<file path="src/rtl/ber_phase_scan_ctrl_if.sv">
// Checker-side bundle between the phase scan controller (master) and the PRBS BER checker / RX phase mux (slave).
interface ber_scan_if #(
  parameter int PHASE_W = 2
);
  logic               i_valid;
  logic               i_chk_sync;
  logic               i_chk_err;
  logic               o_chk_enable;
  logic               o_chk_clear;
  logic [PHASE_W-1:0] o_phase;

  modport master (
    input  i_valid, i_chk_sync, i_chk_err,
    output o_chk_enable, o_chk_clear, o_phase
  );

  modport slave (
    output i_valid, i_chk_sync, i_chk_err,
    input  o_chk_enable, o_chk_clear, o_phase
  );
endinterface

</file>
<file path="src/rtl/ber_phase_scan_ctrl.sv">
// Sweeps the RX sampling phase, counts PRBS errors per phase and publishes the lowest-error phase.
// Defining BER_SCAN_TRACK_EN adds a post-scan TRACK state that re-measures the chosen phase and relocks.
module ber_phase_scan_ctrl #(
  parameter int N_PHASES  = 4,
  parameter int PHASE_W   = 2,
  parameter int MEAS_LEN  = 1023,
  parameter int ERR_W     = 16,
  parameter int ALIGN_TMO = 65535
`ifdef BER_SCAN_TRACK_EN
  , parameter int TRACK_THR = 8
`endif
) (
  input  logic               clk,
  input  logic               rst,
  input  logic               i_start,
  ber_scan_if.master         chk,
  output logic               o_busy,
  output logic               o_done,
  output logic [PHASE_W-1:0] o_best_phase,
  output logic [ERR_W-1:0]   o_best_err,
  output logic               o_no_lock
`ifdef BER_SCAN_TRACK_EN
  , output logic             o_relock
`endif
);

  localparam int BIT_W = $clog2(MEAS_LEN + 1);
  localparam int TMO_W = $clog2(ALIGN_TMO + 1);
  localparam logic [BIT_W-1:0]   BIT_LAST   = BIT_W'(MEAS_LEN - 1);
  localparam logic [TMO_W-1:0]   TMO_LAST   = TMO_W'(ALIGN_TMO - 1);
  localparam logic [PHASE_W-1:0] PHASE_LAST = PHASE_W'(N_PHASES - 1);
  localparam logic [ERR_W-1:0]   ERR_MAX    = '1;
`ifdef BER_SCAN_TRACK_EN
  localparam logic [ERR_W-1:0]   TRACK_LIM  = ERR_W'(TRACK_THR);
`endif

  typedef enum logic [2:0] {
    S_IDLE,
    S_CLEAR,
    S_ALIGN,
    S_MEASURE,
    S_EVAL,
    S_NEXT,
    S_DONE
`ifdef BER_SCAN_TRACK_EN
    , S_TRACK
`endif
  } state_t;

  state_t             state_q, state_d;
  logic [PHASE_W-1:0] phase_idx_q, phase_idx_d;
  logic [PHASE_W-1:0] best_phase_q, best_phase_d;
  logic [ERR_W-1:0]   best_err_q, best_err_d;
  logic               any_lock_q, any_lock_d;
  logic [TMO_W-1:0]   tmo_q, tmo_d;
  logic [BIT_W-1:0]   bit_cnt_q, bit_cnt_d;
  logic [ERR_W-1:0]   err_cnt_q, err_cnt_d;
  logic               chk_enable_q, chk_enable_d;
  logic               chk_clear_q, chk_clear_d;
  logic [PHASE_W-1:0] phase_q, phase_d;
  logic               busy_q, busy_d;
  logic               done_q, done_d;
  logic [PHASE_W-1:0] best_phase_out_q, best_phase_out_d;
  logic [ERR_W-1:0]   best_err_out_q, best_err_out_d;
  logic               no_lock_q, no_lock_d;
  logic               relock_q, relock_d;
  logic               start_scan;
  logic [ERR_W-1:0]   err_inc;

  always_comb begin
    state_d          = state_q;
    phase_idx_d      = phase_idx_q;
    best_phase_d     = best_phase_q;
    best_err_d       = best_err_q;
    any_lock_d       = any_lock_q;
    tmo_d            = tmo_q;
    bit_cnt_d        = bit_cnt_q;
    err_cnt_d        = err_cnt_q;
    best_phase_out_d = best_phase_out_q;
    best_err_out_d   = best_err_out_q;
    no_lock_d        = no_lock_q;
    relock_d         = 1'b0;
    start_scan       = 1'b0;
    err_inc          = (err_cnt_q == ERR_MAX) ? err_cnt_q : err_cnt_q + 1'b1;

    unique case (state_q)
      S_IDLE: begin
        if (i_start) start_scan = 1'b1;
      end
      S_CLEAR: begin
        state_d = S_ALIGN;
        tmo_d   = '0;
      end
      S_ALIGN: begin
        if (chk.i_chk_sync) begin
          state_d    = S_MEASURE;
          any_lock_d = 1'b1;
          bit_cnt_d  = '0;
          err_cnt_d  = '0;
        end else if (tmo_q == TMO_LAST) begin
          // a phase that never aligns scores worst-possible so it can only win by default
          state_d   = S_EVAL;
          err_cnt_d = ERR_MAX;
        end else begin
          tmo_d = tmo_q + 1'b1;
        end
      end
      S_MEASURE: begin
        if (chk.i_valid) begin
          bit_cnt_d = bit_cnt_q + 1'b1;
          if (chk.i_chk_err) err_cnt_d = err_inc;
          if (bit_cnt_q == BIT_LAST) state_d = S_EVAL;
        end
      end
      S_EVAL: begin
        if (err_cnt_q < best_err_q) begin
          best_err_d   = err_cnt_q;
          best_phase_d = phase_idx_q;
        end
        state_d = S_NEXT;
      end
      S_NEXT: begin
        if (phase_idx_q == PHASE_LAST) begin
          state_d          = S_DONE;
          best_phase_out_d = best_phase_q;
          best_err_out_d   = best_err_q;
          no_lock_d        = ~any_lock_q;
        end else begin
          phase_idx_d = phase_idx_q + 1'b1;
          state_d     = S_CLEAR;
        end
      end
      S_DONE: begin
        if (i_start) begin
          start_scan = 1'b1;
`ifdef BER_SCAN_TRACK_EN
        end else if (any_lock_q) begin
          state_d   = S_TRACK;
          bit_cnt_d = '0;
          err_cnt_d = '0;
`endif
        end
      end
`ifdef BER_SCAN_TRACK_EN
      S_TRACK: begin
        if (i_start) begin
          start_scan = 1'b1;
        end else if (chk.i_valid) begin
          bit_cnt_d = bit_cnt_q + 1'b1;
          if (chk.i_chk_err) err_cnt_d = err_inc;
          if (bit_cnt_q == BIT_LAST) begin
            if (err_cnt_d > TRACK_LIM) begin
              start_scan = 1'b1;
              relock_d   = 1'b1;
            end else begin
              bit_cnt_d = '0;
              err_cnt_d = '0;
            end
          end
        end
      end
`endif
      default: state_d = S_IDLE;
    endcase

    if (start_scan) begin
      state_d      = S_CLEAR;
      phase_idx_d  = '0;
      best_err_d   = ERR_MAX;
      best_phase_d = '0;
      any_lock_d   = 1'b0;
    end

    // outputs are decoded from the next state so they register in step with it
    chk_clear_d  = (state_d == S_CLEAR);
    chk_enable_d = (state_d != S_IDLE);
    busy_d       = (state_d == S_CLEAR) || (state_d == S_ALIGN) || (state_d == S_MEASURE) ||
                   (state_d == S_EVAL)  || (state_d == S_NEXT);
`ifdef BER_SCAN_TRACK_EN
    done_d       = (state_d == S_DONE) || (state_d == S_TRACK);
`else
    done_d       = (state_d == S_DONE);
`endif
    if (state_d == S_IDLE)  phase_d = '0;
    else if (done_d)        phase_d = best_phase_out_d;
    else                    phase_d = phase_idx_d;
  end

  always_ff @(posedge clk) begin
    if (rst) begin
      state_q          <= S_IDLE;
      phase_idx_q      <= '0;
      best_phase_q     <= '0;
      best_err_q       <= ERR_MAX;
      any_lock_q       <= 1'b0;
      tmo_q            <= '0;
      bit_cnt_q        <= '0;
      err_cnt_q        <= '0;
      chk_enable_q     <= 1'b0;
      chk_clear_q      <= 1'b0;
      phase_q          <= '0;
      busy_q           <= 1'b0;
      done_q           <= 1'b0;
      best_phase_out_q <= '0;
      best_err_out_q   <= '0;
      no_lock_q        <= 1'b0;
      relock_q         <= 1'b0;
    end else begin
      state_q          <= state_d;
      phase_idx_q      <= phase_idx_d;
      best_phase_q     <= best_phase_d;
      best_err_q       <= best_err_d;
      any_lock_q       <= any_lock_d;
      tmo_q            <= tmo_d;
      bit_cnt_q        <= bit_cnt_d;
      err_cnt_q        <= err_cnt_d;
      chk_enable_q     <= chk_enable_d;
      chk_clear_q      <= chk_clear_d;
      phase_q          <= phase_d;
      busy_q           <= busy_d;
      done_q           <= done_d;
      best_phase_out_q <= best_phase_out_d;
      best_err_out_q   <= best_err_out_d;
      no_lock_q        <= no_lock_d;
      relock_q         <= relock_d;
    end
  end

  assign chk.o_chk_enable = chk_enable_q;
  assign chk.o_chk_clear  = chk_clear_q;
  assign chk.o_phase      = phase_q;
  assign o_busy           = busy_q;
  assign o_done           = done_q;
  assign o_best_phase     = best_phase_out_q;
  assign o_best_err       = best_err_out_q;
  assign o_no_lock        = no_lock_q;
`ifdef BER_SCAN_TRACK_EN
  assign o_relock         = relock_q;
`else
  logic unused_relock;
  assign unused_relock = relock_q;
`endif

endmodule

</file>
<file path="src/flat_wrapper.sv">
// flat-port wrapper written by rule: the top's interface ports become plain ports
module ber_phase_scan_ctrl_flat 
#(
  parameter int N_PHASES  = 4,
  parameter int PHASE_W   = 2,
  parameter int MEAS_LEN  = 1023,
  parameter int ERR_W     = 16,
  parameter int ALIGN_TMO = 65535

)
  (clk, rst, i_start, o_busy, o_done, o_best_phase, o_best_err, o_no_lock, chk_i_valid, chk_i_chk_sync, chk_i_chk_err, chk_o_chk_enable, chk_o_chk_clear, chk_o_phase);
  ber_scan_if #(.PHASE_W(PHASE_W)) chk_i ();
  input  logic clk;
  input  logic rst;
  input  logic i_start;
  output logic o_busy;
  output logic o_done;
  output logic [PHASE_W-1:0] o_best_phase;
  output logic [ERR_W-1:0] o_best_err;
  output logic o_no_lock;
  input wire logic [$bits(chk_i.i_valid)-1:0] chk_i_valid;
  input wire logic [$bits(chk_i.i_chk_sync)-1:0] chk_i_chk_sync;
  input wire logic [$bits(chk_i.i_chk_err)-1:0] chk_i_chk_err;
  output wire logic [$bits(chk_i.o_chk_enable)-1:0] chk_o_chk_enable;
  output wire logic [$bits(chk_i.o_chk_clear)-1:0] chk_o_chk_clear;
  output wire logic [$bits(chk_i.o_phase)-1:0] chk_o_phase;
  assign chk_i.i_valid = chk_i_valid;
  assign chk_i.i_chk_sync = chk_i_chk_sync;
  assign chk_i.i_chk_err = chk_i_chk_err;
  assign chk_o_chk_enable = chk_i.o_chk_enable;
  assign chk_o_chk_clear = chk_i.o_chk_clear;
  assign chk_o_phase = chk_i.o_phase;
  ber_phase_scan_ctrl #(.N_PHASES(N_PHASES), .PHASE_W(PHASE_W), .MEAS_LEN(MEAS_LEN), .ERR_W(ERR_W), .ALIGN_TMO(ALIGN_TMO)) u_core (.clk(clk), .rst(rst), .i_start(i_start), .chk(chk_i), .o_busy(o_busy), .o_done(o_done), .o_best_phase(o_best_phase), .o_best_err(o_best_err), .o_no_lock(o_no_lock));
endmodule
</file>
<file path="config.mk">
export PLATFORM = asap7
export DESIGN_NAME = ber_phase_scan_ctrl_flat
export DESIGN_NICKNAME = d
export VERILOG_FILES = /design/src/rtl/ber_phase_scan_ctrl_if.sv /design/src/rtl/ber_phase_scan_ctrl.sv /design/src/flat_wrapper.sv
export SDC_FILE = /design/constraint.sdc
export NUM_CORES = 1
export LEC_CHECK = 0
export ABC_CLOCK_PERIOD_IN_PS = 404
export BUFFER_PORTS_ARGS = -buffer_cell BUFx2_ASAP7_75t_R
export CORE_MARGIN = 1
export CORE_UTILIZATION = 35
export CORNER = TC
export CTS_CLUSTER_DIAMETER = 40
export CTS_CLUSTER_SIZE = 24
export DETAILED_ROUTE_END_ITERATION = 6
export GPL_ROUTABILITY_DRIVEN = 0
export GPL_TIMING_DRIVEN = 0
export PLACE_DENSITY_LB_ADDON = 0.2
export SYNTH_ARGS = -nofsm -noshare
export SYNTH_HDL_FRONTEND = slang
export SYNTH_SLANG_ARGS = --single-unit
</file>
<file path="constraint.sdc">
# times in ps, capacitances in fF
create_clock -name clk -period 404 [get_ports clk]
set_clock_uncertainty 15 [all_clocks]
set_input_delay 80.8 -clock clk [delete_from_list [all_inputs] [get_ports clk]]
set_output_delay 80.8 -clock clk [all_outputs]
set_load 0.5 [all_outputs]
</file>
==> PnR_summary.wiki, run 1 <==
{| class="wikitable"
! Metric !! Value
|-
| Share of final-layout standard cells stronger than drive strength 1 || roughly 32%
|-
| Count of mapped cells out of synthesis || 549
|-
| Cell area power density || 6540 nW/um^2
|-
| Result of the run || completed
|-
| Number of buffers on the longest clock path || 2
|-
| Total number of H-tree levels || 3
|-
| Net count of the mapped netlist || 555
|-
| Clock transition at the registers of the reported paths || 26 ps
|-
| Pin count of the biggest net entering global routing || 14
|-
| Overall fraction of global-route tracks in use || 6.63%
|-
| Remaining Overflow, GRT || 0
|-
| Wire length of the first global-routing pass || 2240 um
|-
| Buffer count from post-CTS setup fixing || 0
|-
| Final Non-Filler Cells || 694
|-
| Worst Setup End Kind || register
|-
| Worst slack on hold paths || 42.8 ps
|-
| Post-route clock period utilization || 96.8%
|-
| Count of different cell masters after synthesis || 29
|-
| Count of standard-cell rows || 51
|-
| Port buffer count || 29
|-
| Post-route DRC violation count || 0
|-
| Die outline area || roughly 260 um^2
|-
| Via count || 4931
|-
| Placeable core region || 192 um^2
|-
| Post-DR vias/cell || between 7 and 8
|-
| Worst path required time || 441 ps
|-
| M2 wire length || approximately 580 um
|-
| Number of primary I/O pins || 31
|-
| Share of synthesized registers carrying an async set or reset || 0%
|-
| Final wirelength || 1390 um
|-
| Antenna violation net count after detailed routing || 0
|-
| Actual transition at the worst max-transition pin || 73.1 ps
|-
| Pre-CTS setup slack || approximately 20 ps
|-
| Synth Register Bits || 91
|-
| Routed len/inst || 2.00 um
|-
| Clock root cell || BUFx4_ASAP7_75t_R
|-
| Initial core utilization || around 36%
|-
| Final setup fails || 0
|-
| CTS tree || done
|-
| Kind of critical path || reg2reg
|-
| Final-layout fill cell count || about 970
|-
| Worst Setup Slack, final || 13.0 ps
|-
| Detailed Place HPWL || 1010 um
|-
| Total Neg Setup Slack || 0 ps
|-
| Startpoint type of the worst setup path || register
|-
| Max Fanout on Critical Path || 10
|-
| Amount of wire on M4 after detailed routing || 71 um
|-
| Startpoint of the most critical setup path || u_core.err_cnt_q[15]
|-
| # Max-Cap Violations || 0
|-
| Netlist area before placement || a little under 70 um^2
|-
| Hold-fix buffers at CTS || 0
|-
| Class of the tightest hold or removal check || in2reg
|-
| Leading cell type in the layout, fill and taps excluded || DFFHQNx1_ASAP7_75t_R
|-
| Inserted Diodes || 0
|-
| Final count of hold timing violations || 0
|-
| Die boundary height || 16.0 um
|-
| Utilization of the core after routing || between 30% and 40%
|-
| Number of resized instances in the post-cts repair step || 0
|-
| Total of warnings raised by yosys || 1
|-
| Arrival time of data at the critical path endpoint || 428 ps
|-
| Post-synthesis to final-layout area growth || 9.87%
|-
| Fmax achieved || 2560 MHz
|-
| Dpl cells || 680
|-
| Max VDD drop || approximately 2.3 mV
|-
| Inserted Clock Buffers || 9
|-
| First-pass DRT Iterations || 4
|-
| Final critical-path required period || between 300 and 400 ps
|-
| Highest-count cells in the layout ignoring fill and taps || 91 x DFFHQNx1_ASAP7_75t_R, 66 x INVx1_ASAP7_75t_R, 59 x BUFx2_ASAP7_75t_R
|-
| Hold Path Origin || chk_i_valid
|-
| Skew-Pair Late Insertion Delay || between 60 and 70 ps
|-
| Final count of pins violating max slew || 0
|-
| Nets@finish || 595
|-
| Number of global-route vias before repair || 4624
|-
| DR WL M3 || around 700 um
|-
| Count of clock tree sinks || 91
|-
| Avg Synthesized Cell Area || 0.125 um^2
|-
| Chip width || 16.0 um
|-
| Startpoint of the lowest-slack register-to-register path || u_core.err_cnt_q[15]
|-
| Setup repair after global routing missed its margin || false
|-
| Sequential element share of the synthesized area || just under 40%
|-
| Dominant register cell in the synthesized netlist || DFFHQNx1_ASAP7_75t_R
|-
| Static leakage || 71.5 nW
|-
| Setup slack, reg-to-reg || 13 ps
|-
| Detailed router's first-iteration violation count || 116
|-
| Max-slew headroom at the worst pin || between 70 and 80%
|}
[layer usage]
metal / vias up / global-route usage, % / part of all wire, %
M1: 1966 / - / -
M2: 2716 / 14.9 / 42
M3: 207 / 13.5 / 50
M4: 42 / 1.50 / 5.1
M5: 0 / 2.15 / 2.7
M6: 0 / 0 / 0
M7: - / 0 / 0
[metrics by stage]
step                      power, mW  instance area (um^2)
after global placement        0.343                  73.8
after floorplan               0.333                  68.7
after global routing          0.509                  75.5
final                         0.494                  75.5
after detailed placement      0.343                  73.8
after CTS                     0.498                  75.5
[registers in the layout, indices dropped and copies added (netlist names)]
register,cells
u_core.best_phase_q,2
u_core.o_best_phase,2
u_core.phase_idx_q,2
u_core.any_lock_q,1
u_core.tmo_q,16
u_core.chk.o_chk_clear,1
u_core.o_done,1
u_core.best_err_q,16
u_core.chk.o_phase,2
u_core.o_best_err,16
u_core.state_q,3
u_core.o_busy,1
u_core.err_cnt_q,16
u_core.o_no_lock,1
u_core.bit_cnt_q,10
u_core.chk.o_chk_enable,1
[area by class of cell]
type | count | area [um^2] | share of cell area, %
inverters | 66 | 2.89 | 3.82
clock inverters | 1 | 0.0729 | 0.0966
well taps | 102 | 2.97 | 3.94
clock buffers | 13 | 1.62 | 2.14
plain buffers | 30 | 2.27 | 3.01
multi-input cells | 362 | 37.0 | 49.0
repair buffers | 29 | 2.11 | 2.80
flip-flops and latches | 91 | 26.5 | 35.2
[logic make-up (layout without fill, tap and decap cells)]
logic type,after synthesis,in the layout,share of synthesized area (%)
AO/OA/AOI/OAI,136,136,22.2
XOR/XNOR,20,20,4.69
adder cells (fa/ha/maj),2,2,0.382
buffers and inverters,96,139,7.51
flip-flops,91,91,38.6
AND/OR/NAND/NOR,204,204,26.6
[cells in the mapped netlist (2+ instances only)]
| master | count | share of area [%] |
|---|---|---|
| AND2x2_ASAP7_75t_R | 27 | 3.4 |
| AOI211x1_ASAP7_75t_R | 4 | 1.0 |
| AO21x1_ASAP7_75t_R | 29 | 3.7 |
| NOR2x1_ASAP7_75t_R | 36 | 4.6 |
| BUFx2_ASAP7_75t_R | 28 | 3.0 |
| AOI21x1_ASAP7_75t_R | 17 | 2.9 |
| OA211x2_ASAP7_75t_R | 28 | 4.8 |
| OR3x1_ASAP7_75t_R | 25 | 3.2 |
| OR5x1_ASAP7_75t_R | 6 | 1.0 |
| INVx1_ASAP7_75t_R | 66 | 4.2 |
| OR2x2_ASAP7_75t_R | 11 | 1.4 |
| XNOR2x2_ASAP7_75t_R | 11 | 2.6 |
| AO32x1_ASAP7_75t_R | 6 | 1.0 |
| OA21x2_ASAP7_75t_R | 30 | 4.5 |
| OR4x1_ASAP7_75t_R | 15 | 2.2 |
| NAND2x1_ASAP7_75t_R | 25 | 3.2 |
| AND4x1_ASAP7_75t_R | 4 | 0.59 |
| MAJx2_ASAP7_75t_R | 2 | 0.38 |
| OAI21x1_ASAP7_75t_R | 9 | 1.5 |
| AND3x1_ASAP7_75t_R | 55 | 7.0 |
| XOR2x2_ASAP7_75t_R | 8 | 1.9 |
| AOI22x1_ASAP7_75t_R | 4 | 0.85 |
| AO22x1_ASAP7_75t_R | 3 | 0.57 |
| DFFHQNx1_ASAP7_75t_R | 91 | 39 |
| AO221x1_ASAP7_75t_R | 5 | 1.1 |
[final timing paths]
path,endpoint,cells after the start
worst min register to register,u_core.tmo_q[6],2
worst max register to register,u_core.best_err_q[14],9
worst min-delay path,u_core.bit_cnt_q[0],3
worst max-delay path,u_core.best_err_q[14],9
[report_power, final]
part / switching, mW / internal, mW
logic: 0.0314 / 0.0223
registers: 0.00548 / 0.273
clock network: 0.0868 / 0.0752
total: 0.124 / 0.370
[worst max-delay path, stage by stage, from the launching register on]
cell                  delay, ps
DFFHQNx1_ASAP7_75t_R         79
INVx1_ASAP7_75t_R            19
OA211x2_ASAP7_75t_R          34
OR5x1_ASAP7_75t_R            48
AO221x1_ASAP7_75t_R          41
AO21x1_ASAP7_75t_R           26
BUFx2_ASAP7_75t_R            30
BUFx2_ASAP7_75t_R            39
AND3x1_ASAP7_75t_R           28
NOR2x1_ASAP7_75t_R           12
No activity file was read; power rests on OpenSTA's default activity.
==> run 2, diff against run 1 <==
Settings changed: CORE_MARGIN 1 to 3.
==> run 2 against run 1 <==
Net effect: cell count up 0.29%; via count down 1.1%; critical path depth unchanged; sequential share of layout area about the same; core utilization down 0.20 points; non-clock buffer count unchanged; register-to-register slack worse by 2 ps; die area up 56%; wire length up 4.7%; maximum frequency down 0.56%; final area down 0.12%; largest cell class unchanged.
==> PnR_summary.wiki, run 2 (synthesized netlist as in run 1, its figures left out) <==
{| class="wikitable"
! Metric !! Value
|-
| Result of the run || completed
|-
| Detailed router's first-iteration violation count || 98 (-16%)
|-
| Number of buffers and inverters on the critical path || 3 (unchanged)
|-
| Critical path, cell by cell || INVx1, OA211x2, OR5x1, AO221x1, AO21x1, BUFx2, BUFx2, AND3x1, NOR2x1
|-
| Arrival time of data at the critical path endpoint || 432 ps (+5 ps)
|-
| Top routing layer in use || M5
|-
| Stage delay of the slowest cell on the critical path || 81 ps (about the same)
|-
| Leading cell type in the layout, fill and taps excluded || DFFHQNx1_ASAP7_75t_R
|-
| Cell type with the highest occurrence count on the critical path || BUFx2_ASAP7_75t_R
|-
| Chip width || 20.0 um (+25%)
|-
| Actual transition at the worst max-transition pin || 74.8 ps (+1.71 ps)
|-
| Post-route DRC violation count || 0 (unchanged)
|-
| Port buffer count || 29 (unchanged)
|-
| Max VDD drop || 2.13 mV (-8.7%)
|-
| Clock transition at the registers of the reported paths || 29 ps (+3 ps)
|-
| Count of clock tree sinks || 91 (unchanged)
|-
| Startpoint type of the worst setup path || register
|-
| Buffer count from post-CTS setup fixing || 0 (unchanged)
|-
| Number of primary I/O pins || 31 (unchanged)
|-
| Startpoint of the lowest-slack register-to-register path || u_core.err_cnt_q[15]
|-
| Inserted Diodes || 0 (unchanged)
|-
| Via count || 4879 (-1.1%)
|-
| Placeable core region || 193 um^2 (+0.39%)
|-
| Overall fraction of global-route tracks in use || 4.32% (-2.3 points)
|-
| Final setup fails || 0 (unchanged)
|-
| CTS tree || done
|-
| # Max-Cap Violations || 0 (unchanged)
|-
| Final wirelength || 1450 um (+4.7%)
|-
| Die outline area || 400 um^2 (+56%)
|-
| Number of global-route vias before repair || 4563 (-1.3%)
|-
| Dpl cells || 680 (unchanged)
|-
| Worst Setup End Kind || register
|-
| Setup repair after global routing missed its margin || false
|-
| Post-synthesis to final-layout area growth || 9.74%
|-
| Hold-fix buffers at CTS || 0 (unchanged)
|-
| Static leakage || 71.2 nW (-0.35%)
|-
| Final count of hold timing violations || 0 (unchanged)
|-
| Cell type of the slowest stage on the worst timing path || DFFHQNx1_ASAP7_75t_R
|-
| Final count of pins violating max slew || 0 (unchanged)
|-
| Class of the tightest hold or removal check || in2reg
|-
| Nets@finish || 595 (unchanged)
|-
| Skew-Pair Late Insertion Delay || 66 ps (about the same)
|-
| Initial core utilization || 35.7% (-0.14 points)
|-
| Wire length of the first global-routing pass || 2280 um (+1.7%)
|-
| M2 wire length || 623 um (+7.0%)
|-
| Highest-count cells in the layout ignoring fill and taps || 91 x DFFHQNx1_ASAP7_75t_R, 66 x INVx1_ASAP7_75t_R, 60 x BUFx2_ASAP7_75t_R
|-
| Remaining Overflow, GRT || 0 (unchanged)
|-
| Total Neg Setup Slack || 0 ps (unchanged)
|-
| Cell depth of the worst flop-to-flop path || 9 (unchanged)
|-
| First-pass DRT Iterations || 3 (-1)
|-
| Final critical-path required period || 393 ps (+2.18 ps)
|-
| Worst slack on hold paths || 43.5 ps (+0.731 ps)
|-
| Worst path required time || 443 ps (+3 ps)
|-
| Clock root cell || BUFx4_ASAP7_75t_R
|-
| DR WL M3 || 706 um (+1.6%)
|-
| Inserted Clock Buffers || 9 (unchanged)
|-
| Fmax achieved || 2540 MHz (-0.56%)
|-
| Max Fanout on Critical Path || 10 (unchanged)
|-
| Die boundary height || 20.0 um (+25%)
|-
| Cell area power density || 6470 nW/um^2 (-1.2%)
|-
| Total number of H-tree levels || 3 (unchanged)
|-
| Max-slew headroom at the worst pin || 76.6% (-0.53 points)
|-
| Capturing point of the worst reg2reg path || u_core.best_err_q[15]
|-
| Number of buffers on the longest clock path || 2 (unchanged)
|-
| Total number of cells along the worst setup path || 9 (unchanged)
|-
| Routed len/inst || 2.09 um (+4.4%)
|-
| Pin count of the biggest net entering global routing || 15 (+1)
|-
| Termination of the worst setup path || u_core.best_err_q[15]
|-
| Number of resized instances in the post-cts repair step || 0 (unchanged)
|-
| Kind of critical path || reg2reg
|-
| Antenna violation net count after detailed routing || 0 (unchanged)
|-
| Post-route clock period utilization || 97.3% (+0.54 points)
|-
| Amount of wire on M4 after detailed routing || 94 um (+32%)
|-
| Final Non-Filler Cells || 696 (+0.29%)
|-
| Post-DR vias/cell || 7.01 (-1.3%)
|-
| Share of final-layout standard cells stronger than drive strength 1 || 32.5% (+0.23 points)
|-
| Setup slack, reg-to-reg || 11 ps (-2 ps)
|-
| Crit-path leading delay family || compound AO/OA/AOI/OAI gates
|-
| Count of standard-cell rows || 51 (unchanged)
|-
| Startpoint of the most critical setup path || u_core.err_cnt_q[15]
|-
| Detailed Place HPWL || 1080 um (+6.3%)
|}
-- run 2: metal layers --
layer  vias to the layer above  global-route usage, %
M5                           0                   1.15
M4                          40                   1.23
M3                         210                   8.68
M2                        2660                   9.78
M7                           -                      0
M6                           0                      0
M1                        1969                      -
-- run 2: area by class of cell --
type / instances / area, um^2
clock buffers: 13 / 1.34
plain buffers: 30 / 2.27
inverters: 66 / 2.89
clock inverters: 3 / 0.262
repair buffers: 29 / 2.11
fillers: 942 / 117
multi-input cells: 362 / 37.0
flip-flops and latches: 91 / 26.5
well taps: 102 / 2.97
-- run 2: worst reg2reg max path: stages, from the launching register on --
cell	delay [ps]
DFFHQNx1_ASAP7_75t_R	81
INVx1_ASAP7_75t_R	21
OA211x2_ASAP7_75t_R	34
OR5x1_ASAP7_75t_R	50
AO221x1_ASAP7_75t_R	41
AO21x1_ASAP7_75t_R	26
BUFx2_ASAP7_75t_R	30
BUFx2_ASAP7_75t_R	40
AND3x1_ASAP7_75t_R	31
NOR2x1_ASAP7_75t_R	12
-- run 2: power by group --
group | switching [mW] | internal, mW
clock network | 0.0940 | 0.0617
logic | 0.0316 | 0.0223
registers | 0.00548 | 0.273
-- run 2: worst min path at each step --
stage,slack (ps),depth (start not counted),startpoint,to
finish,44,3,chk_i_chk_sync,u_core.state_q[2]
global route,39,3,chk_i_valid,u_core.bit_cnt_q[0]
CTS,40,3,chk_i_chk_sync,u_core.state_q[2]
detailed placement,50,2,u_core.tmo_q[6],u_core.tmo_q[6]
global placement,51,2,u_core.tmo_q[6],u_core.tmo_q[6]
floorplan,49,2,u_core.tmo_q[6],u_core.tmo_q[6]
-- run 2: per-stage QoR --
step	setup slack, ps	util, %	power (mW)	cell area, um^2
finish	10.8	39.1	0.488	75.4
global route	0.129	39.1	0.502	75.4
CTS	15.4	39.1	0.490	75.4
detailed placement	16.6	38.3	0.344	73.8
global placement	21.2	38.3	0.343	73.8
floorplan	52.3	-	0.333	68.7
==> run 3, diff against run 2 <==
Settings changed: PLACE_DENSITY from default to 0.53, PLACE_DENSITY_LB_ADDON 0.2 to default, TNS_END_PERCENT from default to 100.
==> run 3 against run 2 <==
Net effect: sequential share of layout area fell by 0.13 points; maximum frequency up 0.96%; cell count fell by 0.43%; flip-flop and latch count unchanged; critical path type unchanged; largest cell class unchanged; highest routed layer unchanged.
==> PnR_summary.wiki, run 3 (synthesized netlist as in run 1, its figures left out) <==
{| class="wikitable"
! Metric !! Value
|-
| Setup repair after global routing missed its margin || false
|-
| Result of the run || completed
|-
| Startpoint of the lowest-slack register-to-register path || u_core.err_cnt_q[15]
|-
| Cell type of the slowest stage on the worst timing path || DFFHQNx1_ASAP7_75t_R
|-
| Cell area power density || 6730 nW/um^2 (+4.1%)
|-
| Capturing point of the worst reg2reg path || u_core.best_err_q[15]
|-
| Share of final-layout standard cells stronger than drive strength 1 || 32.1% (-0.34 points)
|-
| Net switching power figure || 124 uW (-5.0%)
|-
| Post-DR vias/cell || 7.12 (+1.5%)
|-
| Detailed Place HPWL || 1090 um (+1.3%)
|-
| Count of standard-cell rows || 51 (unchanged)
|-
| Remaining Overflow, GRT || 0 (unchanged)
|-
| Most Used Layer, Global Route || M2
|-
| Max-slew headroom at the worst pin || 76.5% (-0.13 points)
|-
| Actual transition at the worst max-transition pin || 75.3 ps (+0.429 ps)
|-
| Count of clock tree sinks || 91 (unchanged)
|-
| Number of primary I/O pins || 31 (unchanged)
|-
| DR WL M3 || 709 um (+0.42%)
|-
| Total number of H-tree levels || 3 (unchanged)
|-
| Overall fraction of global-route tracks in use || 4.40% (+0.080 points)
|-
| CTS tree || done
|-
| Wire length of the first global-routing pass || 2320 um (+1.8%)
|-
| Cell depth of the worst flop-to-flop path || 9 (unchanged)
|-
| Worst slack on hold paths || 43.1 ps (-0.441 ps)
|-
| Final count of hold timing violations || 0 (unchanged)
|-
| Total Neg Setup Slack || 0 ps (unchanged)
|-
| Fmax achieved || 2570 MHz (+0.96%)
|-
| Skew-Pair Late Insertion Delay || 67 ps (about the same)
|-
| Cell depth of the worst hold path || 3 (unchanged)
|-
| Worst path required time || 443 ps (about the same)
|-
| Final count of pins violating max slew || 0 (unchanged)
|-
| Final wirelength || 1460 um (+0.83%)
|-
| Inserted Diodes || 0 (unchanged)
|-
| Hold-fix buffers at CTS || 0 (unchanged)
|-
| PnR Total Power || 510 uW (+4.5%)
|-
| Inserted Clock Buffers || 9 (unchanged)
|-
| Chip width || 20.0 um (unchanged)
|-
| Antenna violation net count after detailed routing || 0 (unchanged)
|-
| Die boundary height || 20.0 um (unchanged)
|-
| Buffer count from post-CTS setup fixing || 0 (unchanged)
|-
| Critical path, cell by cell || INVx1, OA211x2, OR5x1, AO221x1, AO21x1, BUFx2, BUFx2, AND3x1, NOR2x1
|-
| Initial core utilization || 35.7% (unchanged)
|-
| Stage delay of the slowest cell on the critical path || 81 ps (about the same)
|-
| Post-synthesis to final-layout area growth || 10.1%
|-
| Post-route DRC violation count || 0 (unchanged)
|-
| Die outline area || 400 um^2 (unchanged)
|-
| Crit-path leading delay family || compound AO/OA/AOI/OAI gates
|-
| Pin count of the biggest net entering global routing || 14 (-1)
|-
| GR M3 Demand/Resource || 8.62% (-0.058 points)
|-
| Seq pwr share || 54.6% (-2.4 points)
|-
| Max VDD drop || 1.87 mV (-12%)
|-
| Nets@finish || 595 (unchanged)
|-
| Clock transition at the registers of the reported paths || 27 ps (-3 ps)
|-
| Max Fanout on Critical Path || 10 (unchanged)
|-
| Final-layout fill cell count || 938 (-0.42%)
|-
| Setup slack, reg-to-reg || 15 ps (+4 ps)
|-
| Highest-count cells in the layout ignoring fill and taps || 91 x DFFHQNx1_ASAP7_75t_R, 66 x INVx1_ASAP7_75t_R, 57 x BUFx2_ASAP7_75t_R
|-
| Clock network fraction of total power || 34.9% (+3.0 points)
|-
| Port buffer count || 29 (unchanged)
|-
| Share of power burned in combinational logic || 10.6% (-0.5 points)
|-
| Clock root cell || BUFx4_ASAP7_75t_R
|-
| Number of global-route vias before repair || 4551 (-0.26%)
|-
| First-pass DRT Iterations || 4 (+1)
|-
| # Max-Cap Violations || 0 (unchanged)
|-
| Routed len/inst || 2.11 um (+1.3%)
|-
| Class of the tightest hold or removal check || in2reg
|-
| GR Util M2 || 10.3% (+0.53 points)
|-
| Internal power || 385 uW (+8.0%)
|-
| Worst Hold Endpoint || u_core.bit_cnt_q[0]
|-
| Startpoint type of the worst setup path || register
|-
| Number of buffers and inverters on the critical path || 3 (unchanged)
|-
| Kind of critical path || reg2reg
|-
| Number of buffers on the longest clock path || 2 (unchanged)
|-
| Detailed router's first-iteration violation count || 119 (+21%)
|-
| Static leakage || 71.9 nW (+0.91%)
|-
| Hold Path Origin || chk_i_valid
|-
| Final setup fails || 0 (unchanged)
|-
| Worst Setup End Kind || register
|-
| M2 wire length || 637 um (+2.2%)
|-
| Switch share || 24.4% (-2.4 points)
|-
| Via count || 4931 (+1.1%)
|-
| Final critical-path required period || 389 ps (-3.74 ps)
|-
| Leading cell type in the layout, fill and taps excluded || DFFHQNx1_ASAP7_75t_R
|-
| Number of resized instances in the post-cts repair step || 0 (unchanged)
|-
| Global-route track usage on M4 || 1.12% (-0.11 points)
|-
| Cell type with the highest occurrence count on the critical path || BUFx2_ASAP7_75t_R
|-
| Placeable core region || 193 um^2 (unchanged)
|-
| Amount of wire on M4 after detailed routing || 85 um (-9.6%)
|-
| Arrival time of data at the critical path endpoint || 429 ps (-4 ps)
|-
| Post-route clock period utilization || 96.4% (-0.92 points)
|}
-- run 3: cell count changes in the layout (fill, tap and decap cells not counted), sizes merged --
cell and change:
INV -3
-- run 3: final cells by class --
class | instances | area, um^2 | area share, %
multi-input cells | 362 | 37.0 | 48.9
repair buffers | 29 | 2.11 | 2.79
well taps | 102 | 2.97 | 3.93
inverters | 66 | 2.89 | 3.82
flip-flops and latches | 91 | 26.5 | 35.1
clock buffers | 13 | 1.88 | 2.49
plain buffers | 30 | 2.27 | 3.01
-- run 3: power by group through the flow --
stage / registers, mW / logic, mW / clock network [mW]
2_1_floorplan: 0.289 / 0.0441 / 0
3_3_place_gp: 0.290 / 0.0536 / 0
3_5_place_dp: 0.290 / 0.0540 / 0
4_1_cts: 0.278 / 0.0541 / 0.181
5_1_grt: 0.279 / 0.0569 / 0.189
6_report: 0.278 / 0.0538 / 0.178
-- run 3: tightest hold or removal path, stage by stage --
cell                  delay [ps]
BUFx2_ASAP7_75t_R             19
AOI211x1_ASAP7_75t_R          16
OA21x2_ASAP7_75t_R            24
-- run 3: metal layers --
layer	part of all wire, %	vias to the layer above
M6	0	0
M3	48	220
M1	-	1965
M7	0	-
M5	2.1	0
M2	44	2704
M4	5.8	42
-- run 3: worst max-delay path by stage --
stage,depth (start not counted),from,end
after floorplan,7,u_core.err_cnt_q[2],u_core.err_cnt_q[15]
after global placement,9,u_core.best_err_q[11],u_core.best_err_q[15]
after detailed placement,9,u_core.err_cnt_q[15],u_core.best_err_q[15]
after CTS,9,u_core.err_cnt_q[15],u_core.best_err_q[15]
after global routing,8,u_core.err_cnt_q[0],u_core.err_cnt_q[10]
final,9,u_core.err_cnt_q[15],u_core.best_err_q[15]
-- run 3: per-stage QoR --
step           setup WS [ps]  area [um^2]  utilization [%]  cells
2_1_floorplan           52.3         68.7                -    549
3_3_place_gp            21.9         73.8             38.3    680
3_5_place_dp            19.8         73.8             38.3    680
4_1_cts                 18.6         75.7             39.3    693
5_1_grt                 7.27         75.7             39.3    693
6_report                14.5         75.7             39.3    693
